==> config.mk <==
export PLATFORM = ihp-sg13g2
export DESIGN_NAME = apb_cmd_master
export DESIGN_NICKNAME = d
export VERILOG_FILES = /design/src/rtl/apb_cmd_master.sv
export SDC_FILE = /design/constraint.sdc
export NUM_CORES = 1
export LEC_CHECK = 0
export ABC_AREA = 1
export BUFFER_PORTS_ARGS = -buffer_cell sg13g2_buf_4
export CORE_MARGIN = 20
export CORE_UTILIZATION = 40
export CTS_CLUSTER_DIAMETER = 30
export CTS_CLUSTER_SIZE = 5
export DETAILED_ROUTE_END_ITERATION = 10
export PLACE_DENSITY = 0.69
export SLEW_MARGIN = 10
export SYNTH_ARGS = -nofsm -noshare
export SYNTH_HDL_FRONTEND = slang
export SYNTH_SLANG_ARGS = --single-unit
export TNS_END_PERCENT = 30
==> constraint.sdc <==
create_clock -name pclk -period 1.1 [get_ports pclk]
set_clock_uncertainty 0.15 [all_clocks]
set_input_delay 0.11 -clock pclk [delete_from_list [all_inputs] [get_ports pclk]]
set_output_delay 0.11 -clock pclk [all_outputs]
set_load 0.02 [all_outputs]
==> src/rtl/apb_cmd_master.sv <==
// APB3 master: turns a valid/ready command stream into one APB transfer per
// command and reports completion with a single-cycle response pulse carrying
// read data, slave error and timeout status.
module apb_cmd_master #(
    parameter int unsigned AWIDTH  = 4,
    parameter int unsigned DWIDTH  = 8,
    // Max consecutive ACCESS cycles with pready low before abort; 0 disables.
    parameter int unsigned TIMEOUT = 15
) (
    input  logic              pclk,
    input  logic              presetn,

    // Command stream
    input  logic              cmd_valid,
    output logic              cmd_ready,
    input  logic              cmd_write,
    input  logic [AWIDTH-1:0] cmd_addr,
    input  logic [DWIDTH-1:0] cmd_wdata,

    // Response pulse
    output logic              rsp_valid,
    output logic [DWIDTH-1:0] rsp_rdata,
    output logic              rsp_err,
    output logic              rsp_timeout,

    // APB3 master interface
    output logic              psel,
    output logic              penable,
    output logic [AWIDTH-1:0] paddr,
    output logic              pwrite,
    output logic [DWIDTH-1:0] pwdata,
    input  logic [DWIDTH-1:0] prdata,
    input  logic              pready,
    input  logic              pslverr
);

    // Wait counter is wide enough to hold TIMEOUT-1; at least one bit.
    localparam int unsigned CntW = (TIMEOUT <= 1) ? 1 : $clog2(TIMEOUT + 1);
    localparam logic [CntW-1:0] CntLast = CntW'((TIMEOUT == 0) ? 0 : TIMEOUT - 1);
    localparam bit TimeoutEn = (TIMEOUT != 0);

    typedef enum logic [1:0] {
        StIdle,
        StSetup,
        StAccess
    } state_e;

    state_e            state_q, state_d;
    logic [CntW-1:0]   cnt_q, cnt_d;

    logic              psel_q, psel_d;
    logic              penable_q, penable_d;
    logic [AWIDTH-1:0] paddr_q, paddr_d;
    logic              pwrite_q, pwrite_d;
    logic [DWIDTH-1:0] pwdata_q, pwdata_d;

    logic              rsp_valid_q, rsp_valid_d;
    logic [DWIDTH-1:0] rsp_rdata_q, rsp_rdata_d;
    logic              rsp_err_q, rsp_err_d;
    logic              rsp_timeout_q, rsp_timeout_d;

    logic              timeout_hit;

    // This ACCESS cycle is the TIMEOUT-th consecutive one with pready low.
    assign timeout_hit = TimeoutEn && (cnt_q == CntLast);

    // Next-state and registered-output logic for the IDLE/SETUP/ACCESS sequence.
    always_comb begin
        state_d       = state_q;
        cnt_d         = cnt_q;
        psel_d        = psel_q;
        penable_d     = penable_q;
        paddr_d       = paddr_q;
        pwrite_d      = pwrite_q;
        pwdata_d      = pwdata_q;
        rsp_valid_d   = 1'b0;
        rsp_rdata_d   = rsp_rdata_q;
        rsp_err_d     = rsp_err_q;
        rsp_timeout_d = rsp_timeout_q;

        unique case (state_q)
            StIdle: begin
                psel_d    = 1'b0;
                penable_d = 1'b0;
                if (cmd_valid) begin
                    paddr_d  = cmd_addr;
                    pwrite_d = cmd_write;
                    pwdata_d = cmd_wdata;
                    psel_d   = 1'b1;
                    state_d  = StSetup;
                end
            end

            StSetup: begin
                penable_d = 1'b1;
                cnt_d     = '0;
                state_d   = StAccess;
            end

            StAccess: begin
                if (pready) begin
                    psel_d        = 1'b0;
                    penable_d     = 1'b0;
                    rsp_valid_d   = 1'b1;
                    rsp_err_d     = pslverr;
                    rsp_timeout_d = 1'b0;
                    rsp_rdata_d   = pwrite_q ? '0 : prdata;
                    state_d       = StIdle;
                end else if (timeout_hit) begin
                    psel_d        = 1'b0;
                    penable_d     = 1'b0;
                    rsp_valid_d   = 1'b1;
                    rsp_err_d     = 1'b1;
                    rsp_timeout_d = 1'b1;
                    rsp_rdata_d   = '0;
                    state_d       = StIdle;
                end else if (cnt_q != {CntW{1'b1}}) begin
                    // Saturate when the timeout is disabled so the count never wraps.
                    cnt_d = cnt_q + 1'b1;
                end
            end

            default: begin
                psel_d    = 1'b0;
                penable_d = 1'b0;
                state_d   = StIdle;
            end
        endcase
    end

    // State and output registers; reset aborts any transfer without a response.
    always_ff @(posedge pclk or negedge presetn) begin
        if (!presetn) begin
            state_q       <= StIdle;
            cnt_q         <= '0;
            psel_q        <= 1'b0;
            penable_q     <= 1'b0;
            paddr_q       <= '0;
            pwrite_q      <= 1'b0;
            pwdata_q      <= '0;
            rsp_valid_q   <= 1'b0;
            rsp_rdata_q   <= '0;
            rsp_err_q     <= 1'b0;
            rsp_timeout_q <= 1'b0;
        end else begin
            state_q       <= state_d;
            cnt_q         <= cnt_d;
            psel_q        <= psel_d;
            penable_q     <= penable_d;
            paddr_q       <= paddr_d;
            pwrite_q      <= pwrite_d;
            pwdata_q      <= pwdata_d;
            rsp_valid_q   <= rsp_valid_d;
            rsp_rdata_q   <= rsp_rdata_d;
            rsp_err_q     <= rsp_err_d;
            rsp_timeout_q <= rsp_timeout_d;
        end
    end

    assign cmd_ready   = (state_q == StIdle);

    assign psel        = psel_q;
    assign penable     = penable_q;
    assign paddr       = paddr_q;
    assign pwrite      = pwrite_q;
    assign pwdata      = pwdata_q;

    assign rsp_valid   = rsp_valid_q;
    assign rsp_rdata   = rsp_rdata_q;
    assign rsp_err     = rsp_err_q;
    assign rsp_timeout = rsp_timeout_q;

endmodule
==> results of run 1 <==
## stage by stage
| step | hold slack [ns] | TNS [ns] | setup slack, ns |
|---|---|---|---|
| 2_1_floorplan | 0.0570 | 0 | 0.0199 |
| 3_3_place_gp | 0.131 | 0 | 0.0743 |
| 3_5_place_dp | 0.131 | -0.000337 | -0.000337 |
| 4_1_cts | 0.0534 | 0 | 0.0426 |
| 5_1_grt | 0.0531 | -0.0656 | -0.0417 |
| 6_report | 0.0530 | 0 | 0.0375 |
## cells in the mapped netlist, drive strengths merged
master and number:
a21oi 1, a22oi 1, buf 2, dfrbpq 32, inv 20, mux2 13
nand2 16, nand3 20, nor2 12, nor2b 2, nor3 2, o21ai 8
## metal layers
layer | wire [um] | part of all wire (%) | GRT usage [%]
Metal2 | 2770 | 51 | 14.3
Metal3 | 2520 | 47 | 8.86
Metal4 | 125 | 2.3 | 0
Metal5 | 0 | 0 | 0
## power breakdown
group | internal [mW] | switching, mW | total, mW
clock | 0.298 | 0.251 | 0.549
sequential | 2.26 | 0.196 | 2.46
combinational | 0.821 | 0.737 | 1.56
total | 3.38 | 1.18 | 4.56
## state kept, by name, summed over array words and instances, names as in the netlist
| register | cells |
|---|---|
| pwdata | 8 |
| rsp_rdata | 8 |
| cnt_q | 4 |
| paddr | 4 |
| state_q | 2 |
| penable | 1 |
| psel | 1 |
| pwrite | 1 |
| rsp_err | 1 |
| rsp_timeout | 1 |
| rsp_valid | 1 |
## repair_timing
item	in CTS	in global routing
cloned	0	0
pin swaps	0	1
endpoints found under the hold margin	25	0
setup endpoints to repair	1	11
hold buffers	24	0
gates resized for setup	1	6
## worst max-delay path by stage
stage	cells after the start	startpoint	end
2_1_floorplan	4	state_q[1]	pwrite
3_3_place_gp	7	cnt_q[2]	rsp_rdata[0]
3_5_place_dp	7	cnt_q[2]	rsp_rdata[5]
4_1_cts	7	cnt_q[2]	rsp_rdata[5]
5_1_grt	7	state_q[1]	rsp_rdata[7]
6_report	7	state_q[1]	rsp_rdata[5]
## cell type report
type,instances,area share [%]
flip-flops and latches,32,40.7
repair buffers,89,32.5
multi-input cells,75,20.2
clock buffers,9,3.39
inverters,20,3.20
## worst max-delay path: stages (launching register included)
cell and delay, ns:
dfrbpq_1 0.21, inv_4 0.04, nor2_2 0.12, inv_4 0.06, nor2_2 0.07, buf_2 0.12
buf_1 0.10, o21ai_1 0.07
## cell families after synthesis
group | synth area share, %
simple gates | 17.7
compound gates | 3.70
flops | 62.7
mux | 9.44
buf+inv | 6.39
==> run summary, run 1 <==
FMAX - 0.941 GHz
Total GRT Usage - 5.60%
Ports - 53
Synth top area share - 62.7%
peak supply drop - 0.00923 V
worst hold path cell count - 5
ranking of synthesized cells by area - dfrbpq_1 63%, mux2_1 9.4%, nand3_1 7.3%, nand2_1 4.1%, inv_1 3.7%
Area growth syn-to-layout - 54.3%
Synth Cell Area - 0.00250 mm^2
initial core utilization - 42.0%
Clock Pin Slew Worst Setup and Hold Paths - 0.04 ns
CTS sink cnt - 32
placed cells - 192
Overflow after GRT - 0
Clk Latency, worst-skew pair - 0.22 ns
# rows - 20
clock tree root buffer cell - buf_4
Synth Register Bits - 32
Worst Tran Pin Value - 0.222 ns
initial antenna violation count - 0
share of layout cells above drive strength 1 - 34.7%
RSZ-0062 raised after global routing - yes
FF-to-FF Start - state_q[1]
Die Y - 119 um
post-synthesis sequential area ratio - 62.7%
worst rel slew slack - 91.1%
Final min period - 1.06 ns
HPWL after DPL - 4.15 mm
ANT nets after route - 0
Cell variety after synth - 18
DR iter-0 viols - 53
first-pass GRT wire length - 8.34 mm
drt pass-1 iters - 5
FILL cells - 289
status - completed
vias - 1,171
Final Core Density - 64.8%
final net count - 253
Wirelength per Cell - 24.0 um
LEAKAGE - 165 nW
min-delay worst type - input port to register
crit end category - register
drt via density - 5.20
FF/Latch Area - 0.00157 mm^2
R2R cell count - 7
Worst Path Required - 1.04 ns
total power - 4.56 mW
Synth Instances - 129
TritonCTS Buffers - 9
final-report hold violation count - 0
largest net degree at the start of global routing - 9
final setup violation count - 0
Yosys top cell by area - dfrbpq_1
gpl congestion - 0.569
commonest non-fill, non-tap cell in the layout - buf_4
port bufs - 52
DP Area - 0.00331 mm^2
reg2reg end - rsp_rdata[5]
DIE AREA - 0.0142 mm^2
CP Launch Type - register
Worst EP arrival - 1.00 ns
max-cap viol count - 0
Non-Filler Instances - 225
Power Dens Cells - 1180 mW/mm^2
area of the core - 0.00595 mm^2
period utilisation layout - 96.6%
most frequent cells in the layout - 62 x buf_4, 31 x dfrbpq_1, 24 x dlygate4sd3_1, 20 x nand3_1, 16 x inv_1
count of final max-slew check failures - 0
Clock Path Buffers - 2
Net Count, Synth - 155
Multi-input gate area - 778 um^2
Worst Hold Endpoint - penable
hold_sp - pready
H-tree levels - 3
tap cells - 0
Synth Area per Inst - 19.4 um^2
DIE WIDTH - 119 um
residual DRC count - 0
reg2reg setup slack - 0.04 ns
CTS tree - done
Post-CTS Setup Bufs - 0
vias in the first global route - 1,235
max-fanout violation count - 0
Worst Setup Path Type - register to register
cell area after layout - 0.00386 mm^2
antenna cells - 0
CP Max Fanout - 8
final WL - 5.41 mm
Ys Warns - 1
Note: power is estimated with default switching activity, not from simulation.
==> run 2, diff against run 1 <==
--- a/config.mk
+++ b/config.mk
@@ -12,7 +12,7 @@
 export CTS_CLUSTER_DIAMETER = 30
 export CTS_CLUSTER_SIZE = 5
 export DETAILED_ROUTE_END_ITERATION = 10
-export PLACE_DENSITY = 0.69
+export PLACE_DENSITY = 0.67
 export SLEW_MARGIN = 10
 export SYNTH_ARGS = -nofsm -noshare
 export SYNTH_HDL_FRONTEND = slang
==> constraint.sdc (replaced) <==
create_clock -name pclk -period 1.08 [get_ports pclk]
set_clock_uncertainty 0.15 [all_clocks]
set_input_delay 0.108 -clock pclk [delete_from_list [all_inputs] [get_ports pclk]]
set_output_delay 0.108 -clock pclk [all_outputs]
set_load 0.02 [all_outputs]
==> run 2 against run 1 <==
Routed wire length is 1.9% higher. Flip-flop and latch count stayed put. Critical path depth is 1 higher. Core utilization is 1.6 points higher. Setup slack better by 0.016 ns. Design area is 2.5% higher. Sequential power is 2% higher. Critical endpoint is now rsp_rdata[4].
==> run summary, run 2 (synthesized netlist as in run 1, its figures left out) <==
status - completed (unchanged)
crit end category - register (unchanged)
LEAKAGE - 161 nW (was 165 nW)
reg2reg setup slack - 0.05 ns (was 0.04 ns)
peak supply drop - 0.00928 V (was 0.00923 V)
port bufs - 52 (unchanged)
tap cells - 0 (unchanged)
CP most frequent cell - nor2_2
count of final max-slew check failures - 0 (unchanged)
critical path cell sequence - inv_2 -> nand2_2 -> nor2_2 -> nor2b_2 -> nor2_2 -> buf_2 -> nand3_1 -> o21ai_1 (was inv_4 -> nor2_2 -> inv_4 -> nor2_2 -> buf_2 -> buf_1 -> o21ai_1)
Final min period - 1.03 ns (was 1.06 ns)
DIE WIDTH - 119 um (unchanged)
Overflow after GRT - 0 (unchanged)
area of the core - 0.00595 mm^2 (unchanged)
CTS tree - done (unchanged)
final setup violation count - 0 (unchanged)
max-cap viol count - 0 (unchanged)
Power Dens Cells - 1190 mW/mm^2 (was 1180 mW/mm^2)
worst rel slew slack - 90.8% (was 91.1%)
DIE AREA - 0.0142 mm^2 (unchanged)
TritonCTS Buffers - 9 (unchanged)
DR iter-0 viols - 29 (was 53)
Ports - 53 (unchanged)
Worst Tran Pin Value - 0.232 ns (was 0.222 ns)
# rows - 20 (unchanged)
first-pass GRT wire length - 8.46 mm (was 8.34 mm)
residual DRC count - 0 (unchanged)
H-tree levels - 3 (unchanged)
Total GRT Usage - 5.63% (was 5.60%)
CP Max Fanout - 6 (was 8)
Clock Path Buffers - 2 (unchanged)
max-fanout violation count - 0 (unchanged)
period utilisation layout - 95.0% (was 96.6%)
HPWL after DPL - 4.09 mm (was 4.15 mm)
Area growth syn-to-layout - 58.2% (was 54.3%)
min-delay worst type - input port to register (unchanged)
final-report hold violation count - 0 (unchanged)
largest net degree at the start of global routing - 9 (unchanged)
final WL - 5.51 mm (was 5.41 mm)
CTS sink cnt - 32 (unchanged)
drt pass-1 iters - 4 (was 5)
FMAX - 0.975 GHz (was 0.941 GHz)
antenna cells - 0 (unchanged)
Worst EP arrival - 0.96 ns (was 1.00 ns)
Clk Latency, worst-skew pair - 0.22 ns (about the same)
CP Launch Type - register (unchanged)
Die Y - 119 um (unchanged)
RSZ-0062 raised after global routing - yes (unchanged)
delay of the slowest cell on the worst path - 0.19 ns (was 0.21 ns)
share of layout cells above drive strength 1 - 39.2% (was 34.7%)
Worst path slowest cell - dfrbpq_2 (was dfrbpq_1)
gpl congestion - 0.557 (was 0.569)
Clock Pin Slew Worst Setup and Hold Paths - 0.04 ns (about the same)
drt via density - 5.01 (was 5.20)
commonest non-fill, non-tap cell in the layout - buf_4 (unchanged)
Wirelength per Cell - 23.7 um (was 24.0 um)
Worst Setup Path Type - register to register (unchanged)
setup TNS - 0 ns (unchanged)
Crit path max-delay family - simple AND/OR/NAND/NOR gates (was buffers and inverters)
initial antenna violation count - 0 (unchanged)
vias - 1,163 (was 1,171)
Min Hold Slack - 0.102 ns (was 0.0530 ns)
most frequent cells in the layout - 62 x buf_4, 28 x dfrbpq_1, 24 x dlygate4sd3_1, 20 x nand3_1, 16 x inv_1 (was 62 x buf_4, 31 x dfrbpq_1, 24 x dlygate4sd3_1, 20 x nand3_1, 16 x inv_1)
Worst Path Required - 1.02 ns (was 1.04 ns)
clock tree root buffer cell - buf_4 (unchanged)
final net count - 260 (was 253)
initial core utilization - 42.0% (unchanged)
Worst Path Buf+Inv - 2 (was 4)
ANT nets after route - 0 (unchanged)
vias in the first global route - 1,282 (was 1,235)
-- run 2: per-layer routing --
metal	global-route usage, %	up-vias	wire [um]
Metal5	0	-	0
Metal4	0	0	135
Metal3	8.36	24	2480
Metal2	15.1	485	2900
Metal1	-	654	-
-- run 2: area by class of cell --
| class | instances | area, um^2 |
|---|---|---|
| Fill cell | 285 | 2000 |
| Sequential cell | 32 | 1570 |
| Timing Repair Buffer | 96 | 1330 |
| Multi-Input combinational cell | 75 | 793 |
| Clock buffer | 9 | 131 |
| Inverter | 20 | 123 |
-- run 2: path summary, 6_finish.rpt --
| path | start | endpoint | cells past startpoint |
|---|---|---|---|
| max in group asynchronous | presetn | rsp_err | 3 |
| setup / recovery | cnt_q[0] | rsp_rdata[4] | 8 |
| min in group asynchronous | presetn | pwdata[4] | 2 |
| setup reg to reg | cnt_q[0] | rsp_rdata[4] | 8 |
| hold reg to reg | rsp_timeout | rsp_timeout | 2 |
| hold / removal | pready | rsp_timeout | 5 |
-- run 2: worst register-to-register path, stage delays in order, from the launching register on --
cell and delay (ns):
dfrbpq_2 0.19, inv_2 0.03, nand2_2 0.04, nor2_2 0.07
nor2b_2 0.04, nor2_2 0.13, buf_2 0.13, nand3_1 0.07
o21ai_1 0.05
-- run 2: power breakdown --
part | switching [mW] | internal, mW | total (mW)
registers | 0.192 | 2.31 | 2.50
logic | 0.769 | 0.881 | 1.65
clock network | 0.259 | 0.304 | 0.563
total | 1.22 | 3.49 | 4.71
-- run 2: stage by stage --
| stage | util (%) | cells | area [um^2] | total power [mW] | setup WS (ns) |
|---|---|---|---|---|---|
| finish | 66.4 | 232 | 3950 | 4.71 | 0.0539 |
| global route | 66.4 | 232 | 3950 | 4.95 | -0.0189 |
| CTS | 64.9 | 227 | 3860 | 4.69 | 0.00542 |
| detailed placement | 56.0 | 194 | 3330 | 4.06 | -0.00492 |
| global placement | 56.0 | 194 | 3330 | 4.02 | 0.0382 |
| floorplan | - | 129 | 2500 | 3.25 | 0.0584 |
-- run 2: timing repair --
action                                 4_1_cts  5_1_grt
pin swaps                                    1        6
resized for setup                            2       15
hold buffers                                24        0
endpoints found under the hold margin       23        0
setup endpoints to repair                    4       13
setup buffers                                0        5
==> run 3, diff against run 2 <==
--- a/config.mk
+++ b/config.mk
@@ -8,11 +8,11 @@
 export ABC_AREA = 1
 export BUFFER_PORTS_ARGS = -buffer_cell sg13g2_buf_4
 export CORE_MARGIN = 20
-export CORE_UTILIZATION = 40
+export CORE_UTILIZATION = 50
 export CTS_CLUSTER_DIAMETER = 30
 export CTS_CLUSTER_SIZE = 5
 export DETAILED_ROUTE_END_ITERATION = 10
-export PLACE_DENSITY = 0.67
+export PLACE_DENSITY = 0.81
 export SLEW_MARGIN = 10
 export SYNTH_ARGS = -nofsm -noshare
 export SYNTH_HDL_FRONTEND = slang
==> run 3 against run 2 <==
Combinational power hardly changed. Flip-flop and latch count stayed put. Sequential power hardly changed. Design area is 0.37% lower. Final cell count is 0.86% higher. Non-clock buffer count is 2 higher. Global-route usage is 1.4 points higher. Worst hold slack worse by 0.036 ns. Power is 0.84% higher. First-iteration DRC count is 83% higher. Critical path type unchanged. Largest cell class unchanged. Highest routed layer unchanged.
==> run summary, run 3 (synthesized netlist as in run 1, its figures left out) <==
status - completed (unchanged)
area of the core - 0.00450 mm^2 (was 0.00595 mm^2)
total power - 4.75 mW (was 4.71 mW)
TritonCTS Buffers - 9 (unchanged)
first-pass GRT wire length - 9.24 mm (was 8.46 mm)
Worst Tran Pin Value - 0.237 ns (was 0.232 ns)
Clock Pin Slew Worst Setup and Hold Paths - 0.04 ns (about the same)
Final min period - 1.03 ns (about the same)
DR iter-0 viols - 53 (was 29)
worst rel slew slack - 90.5% (was 90.8%)
commonest non-fill, non-tap cell in the layout - buf_4 (unchanged)
Final Core Density - 87.4% (was 66.4%)
cell area after layout - 0.00394 mm^2 (was 0.00395 mm^2)
largest net degree at the start of global routing - 9 (unchanged)
period utilisation layout - 95.0% (about the same)
drt via density - 5.56 (was 5.01)
Multi-input gate area - 789 um^2 (was 793 um^2)
antenna cells - 0 (unchanged)
DIE AREA - 0.0123 mm^2 (was 0.0142 mm^2)
Ports - 53 (unchanged)
DP Area - 0.00333 mm^2 (about the same)
FMAX - 0.974 GHz (was 0.975 GHz)
Clock Path Buffers - 2 (unchanged)
CP Launch Type - register (unchanged)
CTS tree - done (unchanged)
DIE WIDTH - 111 um (was 119 um)
final WL - 6.08 mm (was 5.51 mm)
share of layout cells above drive strength 1 - 35.9% (was 39.2%)
crit end category - register (unchanged)
Total GRT Usage - 7.05% (was 5.63%)
max-cap viol count - 0 (unchanged)
placed cells - 194 (unchanged)
Die Y - 111 um (was 119 um)
final setup violation count - 0 (unchanged)
gpl congestion - 0.568 (was 0.557)
final net count - 262 (was 260)
FF/Latch Area - 0.00157 mm^2 (unchanged)
vias in the first global route - 1,339 (was 1,282)
Clk Latency, worst-skew pair - 0.21 ns (was 0.22 ns)
Wirelength per Cell - 26.0 um (was 23.7 um)
residual DRC count - 0 (unchanged)
HPWL after DPL - 4.28 mm (was 4.09 mm)
final-report hold violation count - 0 (unchanged)
most frequent cells in the layout - 62 x buf_4, 28 x dfrbpq_1, 24 x dlygate4sd3_1, 20 x nand3_1, 18 x buf_1 (was 62 x buf_4, 28 x dfrbpq_1, 24 x dlygate4sd3_1, 20 x nand3_1, 16 x inv_1)
port bufs - 52 (unchanged)
LEAKAGE - 81.8 nW (was 161 nW)
peak supply drop - 0.0110 V (was 0.00928 V)
drt pass-1 iters - 4 (unchanged)
CTS sink cnt - 32 (unchanged)
Power Dens Cells - 1210 mW/mm^2 (was 1190 mW/mm^2)
count of final max-slew check failures - 0 (unchanged)
Area growth syn-to-layout - 57.6% (was 58.2%)
# rows - 17 (was 20)
min-delay worst type - input port to register (unchanged)
max-fanout violation count - 0 (unchanged)
initial core utilization - 55.5% (was 42.0%)
clock tree root buffer cell - buf_4 (unchanged)
ANT nets after route - 0 (unchanged)
Worst EP arrival - 0.97 ns (was 0.96 ns)
RSZ-0062 raised after global routing - yes (unchanged)
Non-Filler Instances - 234 (was 232)
FILL cells - 115 (was 285)
Worst Setup Path Type - register to register (unchanged)
Min Hold Slack - 0.0661 ns (was 0.102 ns)
H-tree levels - 3 (unchanged)
CP Max Fanout - 7 (was 6)
initial antenna violation count - 0 (unchanged)
Overflow after GRT - 0 (unchanged)
vias - 1,302 (was 1,163)
tap cells - 0 (unchanged)
Worst Path Required - 1.02 ns (about the same)
-- run 3: cell type report --
type	count	share of cell area (%)
Sequential cell	32	40.0
Timing Repair Buffer	98	33.5
Multi-Input combinational cell	75	20.0
Clock buffer	9	3.32
Inverter	20	3.13
-- run 3: worst paths after layout --
check / slack (ns) / endpoint / cells past startpoint / from
worst max-delay path: 0.05 / cnt_q[0] / 4 / state_q[0]
worst min-delay path: 0.07 / penable / 5 / pready
worst max register to register: 0.05 / cnt_q[0] / 4 / state_q[0]
worst min register to register: 0.15 / psel / 2 / psel
max in group asynchronous: 0.16 / state_q[1] / 3 / presetn
min in group asynchronous: 0.32 / pwrite / 2 / presetn
-- run 3: worst max-delay path, cell delays in order, from the launching register on --
cell and delay [ns]:
dfrbpq_1 0.22, nand2_1 0.20, nand3_1 0.16, nand3_1 0.12, nand2_1 0.05
-- run 3: what timing repair did --
action | in CTS | in global routing
hold buffers | 24 | 0
setup buffers | 0 | 7
endpoints found under the hold margin | 27 | 0
resized for setup | 0 | 10
endpoints found under the setup margin | 0 | 15
-- run 3: report_power, final --
part / internal [mW] / total [mW] / switching, mW
clock: 0.304 / 0.563 / 0.259
combinational: 0.861 / 1.66 / 0.798
sequential: 2.31 / 2.53 / 0.220
-- run 3: metal layers --
| metal | GRT usage, % | wire length (um) | vias up |
|---|---|---|---|
| Metal1 | - | - | 662 |
| Metal2 | 18.0 | 3070 | 592 |
| Metal3 | 10.8 | 2770 | 48 |
| Metal4 | 0.391 | 236 | 0 |
| Metal5 | 0 | 0 | - |
-- run 3: per-stage QoR --
stage / TNS (ns) / setup WS (ns)
after floorplan: 0 / 0.0584
after global placement: 0 / 0.0843
after detailed placement: 0 / 0.0316
after CTS: 0 / 0.0120
after global routing: -0.0512 / -0.0213
final: 0 / 0.0537
